===== src/rtl/csi2_pkg.sv =====
// Shared CSI-2 definitions used by both the receive decoder and the transmitter:
// data-type codes, decoder state encoding, header ECC and CRC seed.
package csi2_pkg;

  localparam logic [5:0] DT_FS       = 6'h00;
  localparam logic [5:0] DT_FE       = 6'h01;
  localparam logic [5:0] DT_LS       = 6'h02;
  localparam logic [5:0] DT_LE       = 6'h03;
  localparam logic [5:0] DT_YUV422_8 = 6'h1E;

  // Data types below this value are short packets (no payload, no CRC).
  localparam logic [5:0] DT_LONG_MIN = 6'h10;

  localparam logic [15:0] CRC_INIT = 16'hFFFF;

  // Decoder states
  // state      | meaning
  // ST_IDLE    | waiting for the DI byte of a new burst
  // ST_HDR     | collecting WC_LSB, WC_MSB and ECC
  // ST_PAYLOAD | forwarding WC payload bytes to the pixel port
  // ST_SKIP    | discarding payload of an unwanted long packet
  // ST_CRC     | taking the 2 checksum bytes (checked or discarded)
  // ST_DONE    | packet finished, ignoring trailer until burst ends
  localparam logic [2:0] ST_IDLE    = 3'd0;
  localparam logic [2:0] ST_HDR     = 3'd1;
  localparam logic [2:0] ST_PAYLOAD = 3'd2;
  localparam logic [2:0] ST_SKIP    = 3'd3;
  localparam logic [2:0] ST_CRC     = 3'd4;
  localparam logic [2:0] ST_DONE    = 3'd5;

  // 6-bit Hamming parity over {WC_MSB, WC_LSB, DI}.
  function automatic logic [5:0] csi2_ecc(input logic [23:0] d);
    logic [5:0] p;
    p[0] = d[0]^d[1]^d[2]^d[4]^d[5]^d[7]^d[10]^d[11]^d[13]^d[16]^d[20]^d[21]^d[22]^d[23];
    p[1] = d[0]^d[1]^d[3]^d[4]^d[6]^d[8]^d[10]^d[12]^d[14]^d[17]^d[20]^d[21]^d[22]^d[23];
    p[2] = d[0]^d[2]^d[3]^d[5]^d[6]^d[9]^d[11]^d[12]^d[15]^d[18]^d[20]^d[21]^d[22];
    p[3] = d[1]^d[2]^d[3]^d[7]^d[8]^d[9]^d[13]^d[14]^d[15]^d[19]^d[20]^d[21]^d[23];
    p[4] = d[4]^d[5]^d[6]^d[7]^d[8]^d[9]^d[16]^d[17]^d[18]^d[19]^d[20]^d[22]^d[23];
    p[5] = d[10]^d[11]^d[12]^d[13]^d[14]^d[15]^d[16]^d[17]^d[18]^d[19]^d[21]^d[22]^d[23];
    return p;
  endfunction

endpackage


===== src/rtl/csi2_crc16.sv =====
// Byte-wide CCITT CRC16 (reflected, x^16+x^12+x^5+1) with synchronous clear.
module csi2_crc16 (
  input  logic        byte_clk,
  input  logic        reset_n,
  input  logic        clear,
  input  logic        en,
  input  logic [7:0]  data,
  output logic [15:0] crc
);
  import csi2_pkg::*;

  logic [15:0] r_crc;
  logic [15:0] w_next;

  // Fold one byte into the running CRC, least significant bit first.
  always_comb begin
    w_next = r_crc;
    for (int i = 0; i < 8; i++) begin
      if (w_next[0] ^ data[i]) w_next = (w_next >> 1) ^ 16'h8408;
      else                     w_next = w_next >> 1;
    end
  end

  // CRC register: clear reseeds at the start of each payload.
  always_ff @(posedge byte_clk or negedge reset_n) begin
    if (!reset_n)   r_crc <= CRC_INIT;
    else if (clear) r_crc <= CRC_INIT;
    else if (en)    r_crc <= w_next;
  end

  assign crc = r_crc;

endmodule


===== src/rtl/csi2_rx_packet_decoder.sv =====
// Single-lane CSI-2 packet decoder: parses one packet per HS burst, rebuilds
// FV/LV/PIXDATA and flags header ECC, payload CRC, oversize and truncation errors.
module csi2_rx_packet_decoder #(
  parameter logic [1:0]  VC     = 2'd0,
  parameter logic [5:0]  DT     = 6'h1E,
  parameter logic [15:0] WC_MAX = 16'h0F00,
  parameter bit          crc16  = 1'b1
) (
  input  logic       byte_clk,
  input  logic       reset_n,
  input  logic       hs_active,
  input  logic       hs_valid,
  input  logic [7:0] hs_data,
  output logic       FV,
  output logic       LV,
  output logic [7:0] PIXDATA,
  output logic       ecc_err,
  output logic       crc_err,
  output logic       wc_err,
  output logic       trunc_err
);
  import csi2_pkg::*;

  logic [2:0]  r_state;
  logic [23:0] r_hdr;
  logic [15:0] r_cnt;
  logic [7:0]  r_crc_lsb;
  logic        r_chk;
  logic        r_fv, r_lv, r_ecc_err, r_crc_err, r_wc_err, r_trunc_err;
  logic [7:0]  r_pix;

  logic [1:0]  w_vc;
  logic [5:0]  w_dt;
  logic [15:0] w_wc;
  logic        w_last;
  logic        w_ecc_ok;
  logic        w_take;
  logic        w_crc_clear;
  logic        w_crc_en;
  logic [15:0] w_crc;

  assign w_vc     = r_hdr[7:6];
  assign w_dt     = r_hdr[5:0];
  assign w_wc     = r_hdr[23:8];
  assign w_last   = (r_cnt == 16'd1);
  assign w_take   = hs_active && hs_valid;
  assign w_ecc_ok = (hs_data[7:6] == 2'b00) && (hs_data[5:0] == csi2_ecc(r_hdr));

  // Reseed on the ECC byte that accepts a forwarded long packet (also covers WC=0).
  assign w_crc_clear = (r_state == ST_HDR) && w_take && w_last && w_ecc_ok &&
                       (w_vc == VC) && (w_dt == DT) && (w_wc <= WC_MAX);
  assign w_crc_en    = (r_state == ST_PAYLOAD) && w_take;

  csi2_crc16 u_crc (
    .byte_clk (byte_clk),
    .reset_n  (reset_n),
    .clear    (w_crc_clear),
    .en       (w_crc_en),
    .data     (hs_data),
    .crc      (w_crc)
  );

  // Packet FSM, byte down-counter, header capture and registered outputs.
  always_ff @(posedge byte_clk or negedge reset_n) begin
    if (!reset_n) begin
      r_state     <= ST_IDLE;
      r_hdr       <= 24'd0;
      r_cnt       <= 16'd0;
      r_crc_lsb   <= 8'd0;
      r_chk       <= 1'b0;
      r_fv        <= 1'b0;
      r_lv        <= 1'b0;
      r_pix       <= 8'd0;
      r_ecc_err   <= 1'b0;
      r_crc_err   <= 1'b0;
      r_wc_err    <= 1'b0;
      r_trunc_err <= 1'b0;
    end else begin
      r_lv        <= 1'b0;
      r_ecc_err   <= 1'b0;
      r_crc_err   <= 1'b0;
      r_wc_err    <= 1'b0;
      r_trunc_err <= 1'b0;
      case (r_state)
        ST_IDLE: begin
          if (w_take) begin
            r_hdr   <= {hs_data, r_hdr[23:8]};
            r_cnt   <= 16'd3;
            r_state <= ST_HDR;
          end
        end
        ST_DONE: begin
          if (!hs_active) r_state <= ST_IDLE;
        end
        default: begin
          if (!hs_active) begin
            r_trunc_err <= 1'b1;
            r_state     <= ST_IDLE;
          end else if (hs_valid) begin
            r_cnt <= r_cnt - 16'd1;
            case (r_state)
              ST_HDR: begin
                if (!w_last) begin
                  r_hdr <= {hs_data, r_hdr[23:8]};
                end else begin
                  r_state <= ST_DONE;
                  if (!w_ecc_ok) begin
                    r_ecc_err <= 1'b1;
                  end else if (w_vc == VC) begin
                    if (w_dt < DT_LONG_MIN) begin
                      if (w_dt == DT_FS)      r_fv <= 1'b1;
                      else if (w_dt == DT_FE) r_fv <= 1'b0;
                    end else if ((w_dt != DT) || (w_wc > WC_MAX)) begin
                      r_wc_err <= (w_wc > WC_MAX);
                      r_chk    <= 1'b0;
                      if (w_wc == 16'd0) begin
                        r_state <= ST_CRC;
                        r_cnt   <= 16'd2;
                      end else begin
                        r_state <= ST_SKIP;
                        r_cnt   <= w_wc;
                      end
                    end else if (w_wc == 16'd0) begin
                      r_state <= ST_CRC;
                      r_cnt   <= 16'd2;
                      r_chk   <= crc16;
                    end else begin
                      r_state <= ST_PAYLOAD;
                      r_cnt   <= w_wc;
                    end
                  end
                end
              end
              ST_PAYLOAD: begin
                r_lv  <= 1'b1;
                r_pix <= hs_data;
                if (w_last) begin
                  r_state <= ST_CRC;
                  r_cnt   <= 16'd2;
                  r_chk   <= crc16;
                end
              end
              // Skipped payload reuses the CRC state with checking disabled.
              ST_SKIP: begin
                if (w_last) begin
                  r_state <= ST_CRC;
                  r_cnt   <= 16'd2;
                end
              end
              ST_CRC: begin
                if (!w_last) begin
                  r_crc_lsb <= hs_data;
                end else begin
                  r_crc_err <= r_chk && ({hs_data, r_crc_lsb} != w_crc);
                  r_state   <= ST_DONE;
                end
              end
              default: r_state <= ST_IDLE;
            endcase
          end
        end
      endcase
    end
  end

  assign FV        = r_fv;
  assign LV        = r_lv;
  assign PIXDATA   = r_pix;
  assign ecc_err   = r_ecc_err;
  assign crc_err   = r_crc_err;
  assign wc_err    = r_wc_err;
  assign trunc_err = r_trunc_err;

endmodule

===== config.mk =====
export PLATFORM = ihp-sg13g2
export DESIGN_NAME = csi2_rx_packet_decoder
export DESIGN_NICKNAME = d
export VERILOG_FILES = /design/src/rtl/csi2_pkg.sv /design/src/rtl/csi2_crc16.sv /design/src/rtl/csi2_rx_packet_decoder.sv
export SDC_FILE = /design/constraint.sdc
export NUM_CORES = 1
export LEC_CHECK = 0
export ABC_AREA = 1
export BUFFER_PORTS_ARGS = -buffer_cell sg13g2_buf_2
export CORE_MARGIN = 18
export CORE_UTILIZATION = 45
export CTS_CLUSTER_SIZE = 7
export DETAILED_ROUTE_END_ITERATION = 10
export PLACE_DENSITY_LB_ADDON = 0.1
export SYNTH_ARGS = -nofsm -noshare
export SYNTH_HDL_FRONTEND = slang
export SYNTH_SLANG_ARGS = --single-unit

===== constraint.sdc =====
create_clock -name byte_clk -period 2.6 [get_ports byte_clk]
set_clock_uncertainty 0.15 [all_clocks]
set_input_delay 0.26 -clock byte_clk [delete_from_list [all_inputs] [get_ports byte_clk]]
set_output_delay 0.26 -clock byte_clk [all_outputs]
set_load 0.005 [all_outputs]

Yosys cells after proc, flatten, opt, wreduce, memory -nomap -nowiden. Cells that the tools add are included.

Register bits: 82. Input bits: 12. Output and inout bits: 14.

Add/subtract/negate cells: 1. Order comparisons: 3. Eq/ne operators: 24. Muxes and demuxes: 78. Bitwise operators: 92. Reductions and logical operators: 31.

Operators by type and width (count): $mux W16 (19); $mux W24 (5); $xor A1 B1 Y1 (81); $pmux W16 S2 (2); $pmux W24 S2 (1); $mux W3 (13); $mux W1 (35); $not A2 Y3 (8); $eq A16 B1 Y1 const B (1); $gt A16 B12 Y1 const B (1); $le A16 B12 Y1 const B (1); $logic_not A16 Y1 (1); $ne A16 B16 Y1 (1); $sub A16 B1 Y16 const B (1); $ne A2 B2 Y1 const B (6); $reduce_and A6 Y1 (2); $reduce_bool A2 Y1 (6); $logic_and A1 B1 Y1 (10); $reduce_and A10 Y1 (1); $pmux W3 S3 (1); $reduce_and A9 Y1 (1); $reduce_and A4 Y1 (2); $eq A3 B2 Y1 const B (2); $eq A3 B3 Y1 const B (2); 20 further kinds (26).

Longest topological paths before layout. Gate-level depths: netlist of the first run.

Depth after elaboration: 21. Gate-level depth with buffers: 18. Mapped depth without buffers: 18.

By module. Synthesis of the first run repeated with hierarchy kept, for this count alone.

Cells, all modules: 740. Area, all modules: 9906.6 µm².

Modules (own cells, without submodules): csi2_rx_packet_decoder (times used 1, cells an instance 607, area an instance 8108.5 µm², sequential area each 3233.3 µm²); csi2_crc16 (times used 1, cells an instance 133, area an instance 1798.1 µm², sequential area each 783.8 µm²).

Worst setup path after synthesis of the first run. OpenSTA, ideal clock, no wires.

Path type: flip-flop to flip-flop. Start point: reg r_hdr[20]. End point: reg u_crc.r_crc[8], in the netlist u_crc.crc[8]. Arrival time: 1.555 ns. Required time: 2.325 ns. Setup slack: 0.770 ns. Cell stages (with the launch flop): 16. Path buffers: 2. Cells stage by stage: dfrbpq_1 > buf_16 > xnor2_1 > xnor2_1 > nand2_1 > nand2_2 > nand2_2 > nand2_2 > nand2_2 > nor3_2 > nand2_2 > inv_4 > nand2b_2 > nor3_2 > buf_8 > a21oi_2.

Cells in the longest elaborated chain, start to end: 11.

Ends and longest elaborated chain: start, declared (line csi2_rx_packet_decoder.sv:25) `logic [23:0] r_hdr;`; start signal, assigned (line csi2_rx_packet_decoder.sv:87) `r_hdr <= {hs_data, r_hdr[23:8]};`; start signal, assigned (line csi2_rx_packet_decoder.sv:104) `r_hdr <= {hs_data, r_hdr[23:8]};`; $xor A1 B1 Y1 (on tied branches) (4 in series) (line csi2_pkg.sv:34, csi2_pkg.sv:35); $eq A6 B6 Y1 (line csi2_rx_packet_decoder.sv:47) `assign w_ecc_ok = (hs_data[7:6] == 2'b00) && (hs_data[5:0] == csi2_ecc(r_hdr));`; $logic_and A1 B1 Y1 (line csi2_rx_packet_decoder.sv:47); $logic_and A1 B1 Y1 (2 in series) (line csi2_rx_packet_decoder.sv:50) `assign w_crc_clear = (r_state == ST_HDR) && w_take && w_last && w_ecc_ok &&`; $logic_and A1 B1 Y1 (line csi2_rx_packet_decoder.sv:51) `(w_vc == VC) && (w_dt == DT) && (w_wc <= WC_MAX);`; $logic_and A1 B1 Y1 (*) (line csi2_rx_packet_decoder.sv:51); $mux W16 / $reduce_bool A2 Y1 (equally long branches); end signal, assigned (line csi2_crc16.sv:28) `else if (en) r_crc <= w_next;`; end, declared (line csi2_crc16.sv:12) `logic [15:0] r_crc;`.

Every way passes the cells marked *; elsewhere a longest branch is shown, timed or not. A chain may end at the register's enable or synchronous reset.

Final worst setup path of the first run.
Start point: reg r_hdr[21]. End point: reg u_crc.r_crc[0], in the netlist u_crc.crc[0].

Cells in the longest elaborated chain, start to end: 10.

Ends and longest elaborated chain (line): $xor A1 B1 Y1 (on tied branches) (3 in series) (csi2_pkg.sv:34, csi2_pkg.sv:35, csi2_pkg.sv:39); $eq A6 B6 Y1 (csi2_rx_packet_decoder.sv:47); $logic_and A1 B1 Y1 (csi2_rx_packet_decoder.sv:47); $logic_and A1 B1 Y1 (2 in series) (csi2_rx_packet_decoder.sv:50); $logic_and A1 B1 Y1 (csi2_rx_packet_decoder.sv:51); $logic_and A1 B1 Y1 (*) (csi2_rx_packet_decoder.sv:51); $mux W16 / $reduce_bool A2 Y1 (equally long branches).

Marked as above.

==> key figures, run 1 <==
Run status
  – Outcome: complete, but fails checks
  – Violated checks: fanout limit

Synth
  – Seq/Total Area, Yosys: 0.4200
  – Area contributors post-synth: dfrbpq_1 42%, xnor2_1 14%, nand2_1 11%
  – Syn Area/Cell: 14.43 um2
  – Multiplexer area fraction after synthesis: 0.001897
  – Post-synthesis simple-gate area fraction: 0.2263
  – Cell Area, Synth: 9566 um2
  – Yosys top cell area share: 0.4200
  – XOR/XNOR Fraction of Synth Area: 0.1700
  – Cell taking the most area after synthesis: dfrbpq_1
  – Complex-gate fraction of the synthesized area: 0.1064
  – Largest family of logic cells by synthesized area: simple AND/OR/NAND/NOR gates
  – Warnings from Yosys: 1
  – Yosys cell types: 31
  – Post-Syn Instances: 663
  – Syn Nets: 675
  – Flop and latch count out of synthesis: 82

Worst setup path
  – Crit path depth: 14
  – CP endpoint: u_crc.crc[0]$_DFFE_PN1P_
  – Critical register-to-register path endpoint: u_crc.crc[0]$_DFFE_PN1P_
  – Critical Path Fanout Max: 8
  – CP Data Arrival Time: 2.25 ns
  – R2R Setup Slk: 0.37 ns
  – Critical path origin: r_hdr[21]$_DFFE_PN0P_
  – Top cell by count, worst path: nand2_2
  – Worst reg2reg path depth: 14
  – Delay-heaviest family, CP: simple AND/OR/NAND/NOR gates
  – Slowest CP cell: xnor2_1
  – Critical path class: flop to flop
  – CP required: 2.62 ns
  – Crit path capture type: flop
  – Slowest stage delay, CP: 0.36 ns
  – Buf+Inv Stages, Crit Path: 2
  – R2r startpoint: r_hdr[21]$_DFFE_PN0P_
  – CP Cell Sequence: xnor2_1 -> xnor2_1 -> nand2_1 -> nand2_2 -> nand2_2 -> nand2_2 -> nand2_2 -> nor3_2 -> nand2_2 -> inv_4 -> nand2b_2 -> nor3_2 -> buf_1 -> a21oi_1
  – Type of origin of the critical path: flop

Finish
  – N_diodes: 0
  – Area grow syn2layout: 9.845%
  – Ratio of cells with drive above 1 in the final layout: 0.09834
  – Commonest cells after routing, fill and taps aside: 149 x nand2_1, 90 x xnor2_1, 82 x dfrbpq_1
  – Commonest non-fill, non-tap cell in the layout: nand2_1
  – Final Net Count: 722
  – Fill count: 1250

GRT
  – Total GRT Usage: 0.08077
  – GR Overflow Total: 0
  – Vias in the first global route: 4448
  – Antenna violations before repair: 0
  – Largest net degree at the start of global routing: 17
  – Global-route wire length before repair: 30.05 mm

Timing
  – PnR worst setup slack: 0.3705 ns
  – Worst-margin pin slew: 0.3666 ns
  – Setup TNS: 0 ns
  – Max-slew violations: 0
  – Unrepaired setup endpoints after global routing: no
  – Ratio of final minimum period to clock period: 0.8575
  – Tmin final: 2.230 ns
  – Max-fanout violation count: 1
  – Final setup viols: 0
  – Fin. Hold Viols: 0
  – Relative slew slack: 0.8538
  – FMAX: 0.4485 GHz

Detailed routing
  – Drt drc: 0
  – Via count: 4360
  – Antenna viol nets, final: 0
  – Router iterations before antenna repair: 4
  – Vias/cell: 6.039
  – Routed wl Metal4: 735 um
  – Routed Wire Length: 18.73 mm
  – Detailed Route Iter0 Violations: 227
  – Wire length on Metal3: 8.306 mm
  – WL Metal2: 9.669 mm
  – Routed len/inst: 25.94 um

Floorplan
  – Tap Cells: 0
  – Die width: 181.8 um
  – Die height: 181.8 um
  – Core area: 20890 um2
  – Die area: 33050 um2
  – # IOs: 26
  – Row count: 38
  – Initial Util: 0.4579

Power
  – Clock group share of total power: 0.209
  – P_leak: 699.2 nW
  – Power per cell area: 626.7 nW/um2
  – Combinational power share: 0.400
  – Sequential power share: 0.391
  – Psw: 2.288 mW
  – Internal power: 4.297 mW
  – Sw frac: 0.3474
  – VDD IR max: 0.01412 V

CTS
  – Post-CTS setup buffers: 0
  – Worst skew pair latency: 0.30 ns
  – Clk sinks: 82
  – Inserted Clock Buffers: 17
  – Clock root cell: buf_8
  – H-tree depth: 4
  – TritonCTS clock tree: done
  – CTS Buffer Depth: 2
  – CTS clk-pin slew, worst paths: 0.03 ns

Placement
  – Routability cong.: 0.4794
  – Dpl hpwl: 14.80 mm
  – PortBufs: 25
  – Worst slack at placement: 0.3550 ns

Hold path
  – HP Class: input port to flop

Job
  – Max-cap violations: 0
-- kinds of logic (layout without fill, tap and decap cells) --
logic type	count (synthesis)	after routing
AND/OR/NAND/NOR	267	267
XOR/XNOR	112	112
flip-flops	82	82
AO/OA/AOI/OAI	107	107
multiplexers	1	1
buffers and inverters	94	153
-- registers in the layout (all words and copies together), names as in the netlist --
register,count
r_chk,1
PIXDATA,8
ecc_err,1
wc_err,1
trunc_err,1
r_state,3
r_hdr,24
FV,1
LV,1
u_crc.crc,16
r_cnt,16
crc_err,1
r_crc_lsb,8
-- synth_stat cells, drive strengths merged --
cell	count
xor2	22
nand2	159
a22oi	2
dfrbpq	82
and4	1
or3	1
a221oi	2
buf	34
nor2b	2
xnor2	90
nand2b	7
and2	2
nor3	14
o21ai	47
nor4	7
nor2	52
a21oi	56
nand3	12
inv	60
mux2	1
nand4	10
-- worst reg2reg max path, stage delays in order, from the launching register on --
cell      delay (ns)
dfrbpq_1        0.29
xnor2_1         0.36
xnor2_1         0.17
nand2_1         0.09
nand2_2         0.05
nand2_2         0.05
nand2_2         0.04
nand2_2         0.06
nor3_2          0.17
nand2_2         0.13
inv_4           0.06
nand2b_2        0.06
nor3_2          0.11
buf_1           0.25
a21oi_1         0.08
-- how the worst min path moves through the flow --
stage                          from                     to  slack (ns)  cells after the start
2_1_floorplan     r_chk$_DFFE_PN0P_      crc_err$_DFF_PN0_        0.11                      1
5_1_grt                     reset_n      r_chk$_DFFE_PN0P_        0.04                      1
3_5_place_dp   r_cnt[4]$_DFFE_PN0P_   r_cnt[4]$_DFFE_PN0P_        0.13                      2
3_3_place_gp   r_cnt[6]$_DFFE_PN0P_   r_cnt[6]$_DFFE_PN0P_        0.13                      2
4_1_cts                  hs_data[3]  r_hdr[19]$_DFFE_PN0P_        0.03                      3
6_report                 hs_data[3]  r_hdr[19]$_DFFE_PN0P_        0.04                      3
-- through the flow --
stage                     hold WS [ns]  utilization  total power, mW  cell area [um2]  instances
after detailed placement        0.1337       0.4627            5.204             9665        690
after floorplan                 0.1120            -            4.724             9566        663
after global routing           0.03971       0.5030            7.017            10510        722
after CTS                      0.03253       0.5030            6.622            10510        722
final                          0.04217       0.5030            6.585            10510        722
after global placement          0.1294       0.4627            5.163             9665        690
-- layout make-up --
class,count,area (um2),area share
clock inverter,14,76.20,0.007253
clock buffer,17,749.3,0.07132
inverter,60,332.0,0.03160
timing repair buffer,62,506.2,0.04818
sequential,82,4017,0.3823
multi-input combinational,487,4826,0.4593
-- metal layers --
metal   vias to the layer above  share of wire  GRT usage
Metal5                        -         0.0011          0
Metal4                        3          0.039          0
Metal3                       99           0.44     0.1283
Metal2                     1982           0.52     0.2035
Metal1                     2276              -          -
-- power by group through the flow --
| stage | Combinational, mW | Sequential, mW | Clock [mW] |
|---|---|---|---|
| floorplan | 2.35 | 2.37 | 0 |
| global placement | 2.57 | 2.59 | 0 |
| detailed placement | 2.61 | 2.60 | 0 |
| CTS | 2.63 | 2.58 | 1.40 |
| global route | 2.93 | 2.63 | 1.46 |
| finish | 2.63 | 2.58 | 1.38 |
-- what timing repair did --
action	in CTS	in global routing
hold buffers	1	0
gates resized for setup	0	0
endpoints found under the hold margin	1	0
(Power assumes the default switching activity.)
==> run 2, diff against run 1 <==
Settings changed: SYNTH_HIERARCHICAL from default to 1.
==> run 2 against run 1 <==
  * The run still ends with fanout limit unresolved
  * Global-route usage rose by 0.066 points
  * Worst hold slack got worse by 0.0072 ns
  * Flip-flop and latch count did not move
  * Fmax fell by 0.72%
  * Critical path depth did not move
  * Synthesized cell count rose by 12%
  * Routed wire length rose by 2.9%
  * Power fell by 3.8%
  * Clock-buffer cell count did not move
  * Clock power barely moved
  * Combinational power fell by 5%
  * Largest power group unchanged
==> key figures, run 2 <==
Run status
  – Outcome: complete, but fails checks
  – Violated checks: fanout limit

Worst setup path
  – Buf+Inv Stages, Crit Path: 1
  – Type of origin of the critical path: flop
  – Crit path capture type: flop
  – Critical Path Fanout Max: 6
  – Critical path class: flop to flop
  – Critical path origin: r_hdr[4]$_DFFE_PN0P_
  – R2r startpoint: r_hdr[4]$_DFFE_PN0P_
  – CP required: 2.62 ns
  – CP Data Arrival Time: 2.27 ns
  – Slowest CP cell: dfrbpq_1
  – CP Cell Sequence: xnor2_1 -> xnor2_1 -> nand3_1 -> nand3_1 -> nand2_1 -> nor3_2 -> nand2_2 -> nor4_1 -> nor2_1 -> nor2_2 -> inv_1 -> a21oi_1 -> o21ai_1 -> o21ai_1
  – Slowest stage delay, CP: 0.26 ns
  – Delay-heaviest family, CP: simple AND/OR/NAND/NOR gates

Timing
  – Worst-margin pin slew: 0.3895 ns
  – Relative slew slack: 0.8447
  – Ratio of final minimum period to clock period: 0.8637
  – Tmin final: 2.246 ns
  – Setup TNS: 0 ns
  – Min Hold Slack: 0.03494 ns
  – Unrepaired setup endpoints after global routing: no
  – Max-fanout violation count: 1
  – Final setup viols: 0
  – Fin. Hold Viols: 0
  – Max-slew violations: 0
  – FMAX: 0.4453 GHz

CTS
  – Hold Buf Count CTS: 0
  – Clk sinks: 82
  – Post-CTS Resized: 0
  – Post-CTS setup buffers: 0
  – CTS clk-pin slew, worst paths: 0.03 ns
  – Worst skew pair latency: 0.30 ns
  – Clock root cell: buf_8
  – TritonCTS clock tree: done
  – H-tree depth: 4
  – Inserted Clock Buffers: 17
  – CTS Buffer Depth: 2

Power
  – Power per cell area: 581.0 nW/um2
  – Clock group share of total power: 0.216
  – Design Power: 6.338 mW
  – Sw frac: 0.3502
  – P_leak: 728.0 nW
  – Internal power: 4.117 mW
  – Combinational power share: 0.397
  – Psw: 2.220 mW
  – Sequential power share: 0.387
  – VDD IR max: 0.08641 V

Detailed routing
  – Via count: 4752
  – Vias/cell: 5.910
  – Router iterations before antenna repair: 4
  – Routed Wire Length: 19.27 mm
  – Wire length on Metal3: 9.375 mm
  – Drt drc: 0
  – Routed wl Metal4: 412 um
  – WL Metal2: 9.477 mm
  – Antenna viol nets, final: 0
  – Detailed Route Iter0 Violations: 254
  – Routed len/inst: 23.96 um

Synth
  – Seq/Total Area, Yosys: 0.4055
  – Cell Area, Synth: 9907 um2
  – Yosys top cell area share: 0.4055
  – Cell taking the most area after synthesis: dfrbpq_1
  – Post-synth top flop: dfrbpq_1
  – Yosys cell types: 28
  – Area contributors post-synth: dfrbpq_1 41%, nand2_1 16%, xnor2_1 9.2%
  – Top-count cell post-synth: nand2_1
  – Syn Area/Cell: 13.39 um2
  – Syn Nets: 752
  – Top cells by count, synth: 215 x nand2_1, 82 x dfrbpq_1, 79 x inv_1
  – Warnings from Yosys: 4
  – Post-Syn Instances: 740
  – Flop and latch count out of synthesis: 82

Finish
  – Final Net Count: 804
  – Commonest cells after routing, fill and taps aside: 215 x nand2_1, 93 x inv_1, 82 x dfrbpq_1
  – N_diodes: 0
  – Commonest non-fill, non-tap cell in the layout: nand2_1
  – Area grow syn2layout: 10.11%
  – Reg with most FFs: r_hdr
  – Final core occ: 0.5005
  – Number of flip-flops in the largest register: 24
  – Ratio of cells with drive above 1 in the final layout: 0.07960

Floorplan
  – # IOs: 26
  – Row count: 39
  – Initial Util: 0.4545
  – Core area: 21790 um2
  – Tap Cells: 0
  – Die height: 184.4 um
  – Die area: 33990 um2
  – Die width: 184.4 um

Placement
  – PortBufs: 25
  – Dpl hpwl: 15.27 mm
  – Routability cong.: 0.4583

GRT
  – GR Overflow Total: 0
  – Antenna violations before repair: 0
  – Total GRT Usage: 0.08143
  – Vias in the first global route: 4948
  – Largest net degree at the start of global routing: 17
  – Global-route wire length before repair: 31.20 mm

Hold path
  – HP Start: hs_active
  – HP Class: input port to flop

Job
  – Max-cap violations: 0
-- run 2: cell types whose count changed after synthesis, sizes merged, moves of 7 or more --
cell,before,now
o21ai,47,54
nand3,12,34
xor2,22,38
xnor2,90,63
inv,60,83
a21oi,56,17
nand2,159,225
nand4,10,18
-- run 2: per-layer routing --
layer   track usage  vias to the layer above  part of all wire
Metal1            -                     2493                 -
Metal2       0.1869                     2199              0.49
Metal3       0.1432                       60              0.49
Metal4            0                        0             0.021
Metal5            0                        -                 0
-- run 2: kinds of logic (layout without fill, tap and decap cells) --
group,count (synthesis),count (layout),share of synthesized area
compound gates,74,74,0.06886
xor+xnor,101,101,0.1480
flops,82,82,0.4055
buf+inv,120,184,0.08517
simple gates,363,363,0.2925
-- run 2: power by group through the flow --
stage / Clock (mW) / Sequential, mW / Combinational, mW
after global placement: 0 / 2.46 / 2.47
after floorplan: 0 / 2.29 / 2.14
after CTS: 1.39 / 2.46 / 2.50
after global routing: 1.45 / 2.50 / 2.81
after detailed placement: 0 / 2.47 / 2.48
final: 1.37 / 2.45 / 2.51
-- run 2: tightest hold or removal path: cells and delay by family --
kind / cells / cell delay (ns)
compound gates: 1 / 0.06
buf+inv: 1 / 0.08
simple gates: 1 / 0.05
-- run 2: area by class of cell --
| type | instances | area (um2) |
|---|---|---|
| clock inverters | 14 | 76.20 |
| flip-flops and latches | 82 | 4017 |
| fillers | 1317 | 10890 |
| clock buffers | 17 | 749.3 |
| repair buffers | 70 | 560.7 |
| multi-input cells | 538 | 5046 |
| inverters | 83 | 459.0 |
-- run 2: stage by stage --
stage	setup WS [ns]	instance area, um2	instances
after detailed placement	0.3041	10080	773
after CTS	0.3516	10910	804
after global routing	0.1216	10910	804
after global placement	0.3447	10080	773
after floorplan	0.5290	9907	740
final	0.3544	10910	804
-- run 2: final timing paths --
| path | slack, ns | to | cells past startpoint |
|---|---|---|---|
| setup / recovery | 0.35 | u_crc/crc[6]$_DFFE_PN1P_ | 14 |
| min in group asynchronous | 0.06 | r_cnt[13]$_DFFE_PN0P_ | 1 |
| hold reg to reg | 0.14 | PIXDATA[3]$_DFFE_PN0P_ | 2 |
| setup reg to reg | 0.35 | u_crc/crc[6]$_DFFE_PN1P_ | 14 |
| hold / removal | 0.03 | r_state[1]$_DFFE_PN0P_ | 3 |
| max in group asynchronous | 1.56 | u_crc/crc[10]$_DFFE_PN1P_ | 4 |
==> run 3, diff against run 2 <==
Clock period 2.6 ns to 2.12 ns, I/O delays scaled along.
==> run 3 against run 2 <==
  * The flow still finishes with violations (fanout limit)
  * Via count rose by 3.2%
  * Worst hold slack got worse by 0.025 ns
  * Combinational power rose by 29%
  * Power rose by 25%
  * Flip-flop and latch count did not move
  * Routed wire length rose by 1.9%
  * Sequential power rose by 23%
  * Largest cell class unchanged
  * Highest routed layer is now Metal5
==> key figures, run 3 (synthesis gave the netlist of run 2 again) <==
Worst setup path
  – Crit path capture type: flop
  – Critical Path Fanout Max: 4
  – CP Data Arrival Time: 1.99 ns
  – CP required: 2.15 ns
  – Critical path class: flop to flop
  – Type of origin of the critical path: flop

Timing
  – Relative slew slack: 0.8659
  – Setup TNS: 0 ns
  – Max-fanout violation count: 1
  – Final setup viols: 0
  – Max-slew violations: 0
  – Fin. Hold Viols: 0
  – FMAX: 0.5089 GHz
  – Worst-margin pin slew: 0.3362 ns
  – PnR worst setup slack: 0.1550 ns
  – Unrepaired setup endpoints after global routing: no
  – Tmin final: 1.965 ns
  – Min Hold Slack: 0.009623 ns
  – Ratio of final minimum period to clock period: 0.9269

Finish
  – Finished layout cell area: 11230 um2
  – Fin cells: 835
  – Reg with most FFs: r_hdr
  – Ratio of cells with drive above 1 in the final layout: 0.1078
  – Commonest cells after routing, fill and taps aside: 213 x nand2_1, 92 x inv_1, 71 x dfrbpq_1
  – Area grow syn2layout: 13.37%
  – Commonest non-fill, non-tap cell in the layout: nand2_1
  – N_diodes: 0
  – Final Net Count: 835
  – Final core occ: 0.5153
  – Number of flip-flops in the largest register: 24

Power
  – P_leak: 711.2 nW
  – Sw frac: 0.3480
  – Design Power: 7.931 mW
  – Psw: 2.760 mW
  – Sequential power share: 0.380
  – Clock group share of total power: 0.212
  – Internal power: 5.170 mW
  – Combinational power share: 0.408
  – VDD IR max: 0.02594 V
  – Power per cell area: 706.2 nW/um2

Floorplan
  – # IOs: 26
  – Tap Cells: 0
  – Die area: 33990 um2
  – Row count: 39
  – Core area: 21790 um2
  – Die width: 184.4 um
  – Initial Util: 0.4545
  – Die height: 184.4 um

CTS
  – Inserted Clock Buffers: 17
  – H-tree depth: 4
  – Worst skew pair latency: 0.30 ns
  – CTS clk-pin slew, worst paths: 0.03 ns
  – TritonCTS clock tree: done
  – CTS Buffer Depth: 2
  – Clk sinks: 82
  – Clock root cell: buf_8

Hold path
  – HP Class: input port to asynchronous set/reset pin

Detailed routing
  – Detailed Route Iter0 Violations: 202
  – Antenna viol nets, final: 0
  – Router iterations before antenna repair: 4
  – Drt drc: 0
  – Routed Wire Length: 19.63 mm
  – Routed len/inst: 23.51 um
  – Vias/cell: 5.872
  – Via count: 4903

GRT
  – Vias in the first global route: 5093
  – Total GRT Usage: 0.08254
  – Antenna violations before repair: 0
  – GR Overflow Total: 0
  – Largest net degree at the start of global routing: 17
  – Global-route wire length before repair: 32.00 mm

Placement
  – PortBufs: 25
  – Dpl hpwl: 15.53 mm
  – Worst slack at placement: 0.001065 ns
  – Inst Count DP: 797
  – Routability cong.: 0.4721
  – Placed cell areas: 10280 um2

Run status
  – Outcome: complete, but fails checks
  – Violated checks: fanout limit

Job
  – Max-cap violations: 0
[run 3: timing repair]
action / in CTS / in global routing
setup buffers: 1 / 5
endpoints found under the hold margin: 2 / 0
hold buffers: 1 / 0
gates resized for setup: 0 / 22
pin swaps: 1 / 10
endpoints found under the setup margin: 1 / 25
gates cloned: 0 / 0
[run 3: cell type report]
cell class / instances / area [um2]
fill: 1308 / 10560
multi-input combinational: 538 / 5075
sequential: 82 / 4037
timing repair buffer: 101 / 832.8
clock buffer: 17 / 749.3
inverter: 83 / 460.9
clock inverter: 14 / 76.20
[run 3: metal layers]
| layer | vias up | GRT usage | wire [um] |
|---|---|---|---|
| Metal1 | 2567 | - | - |
| Metal3 | 62 | 0.1430 | 9546 |
| Metal5 | - | 0 | 3 |
| Metal2 | 2270 | 0.1920 | 9812 |
| Metal4 | 4 | 0 | 265 |
[run 3: worst paths after layout]
path	slack, ns	endpoint	start	depth (start not counted)
worst min-delay path	0.01	r_cnt[1]$_DFFE_PN0P_	reset_n	1
worst min register to register	0.14	PIXDATA[3]$_DFFE_PN0P_	PIXDATA[3]$_DFFE_PN0P_	2
worst max-delay path	0.16	u_crc/crc[0]$_DFFE_PN1P_	r_hdr[21]$_DFFE_PN0P_	14
min in group byte_clk	0.08	r_hdr[22]$_DFFE_PN0P_	hs_data[6]	3
worst max register to register	0.16	u_crc/crc[0]$_DFFE_PN1P_	r_hdr[21]$_DFFE_PN0P_	14
max in group asynchronous	1.26	r_hdr[0]$_DFFE_PN0P_	reset_n	3
[run 3: power groups by stage]
| stage | Combinational [mW] | Sequential (mW) | Clock [mW] |
|---|---|---|---|
| 2_1_floorplan | 2.62 | 2.81 | 0 |
| 3_3_place_gp | 3.09 | 3.00 | 0 |
| 3_5_place_dp | 3.12 | 3.01 | 0 |
| 4_1_cts | 3.16 | 2.99 | 1.70 |
| 5_1_grt | 3.63 | 3.06 | 1.77 |
| 6_report | 3.24 | 3.01 | 1.68 |
[run 3: critical path, stage by stage (launching register included)]
cell	delay, ns
dfrbpq_1	0.19
xnor2_1	0.12
buf_1	0.12
xnor2_1	0.17
nand3_1	0.14
nand3_1	0.09
nand2_1	0.07
nor3_2	0.12
nand2_2	0.08
nor4_2	0.12
nor2_1	0.10
nor2_2	0.08
buf_1	0.14
nand3_1	0.11
nand2_1	0.04
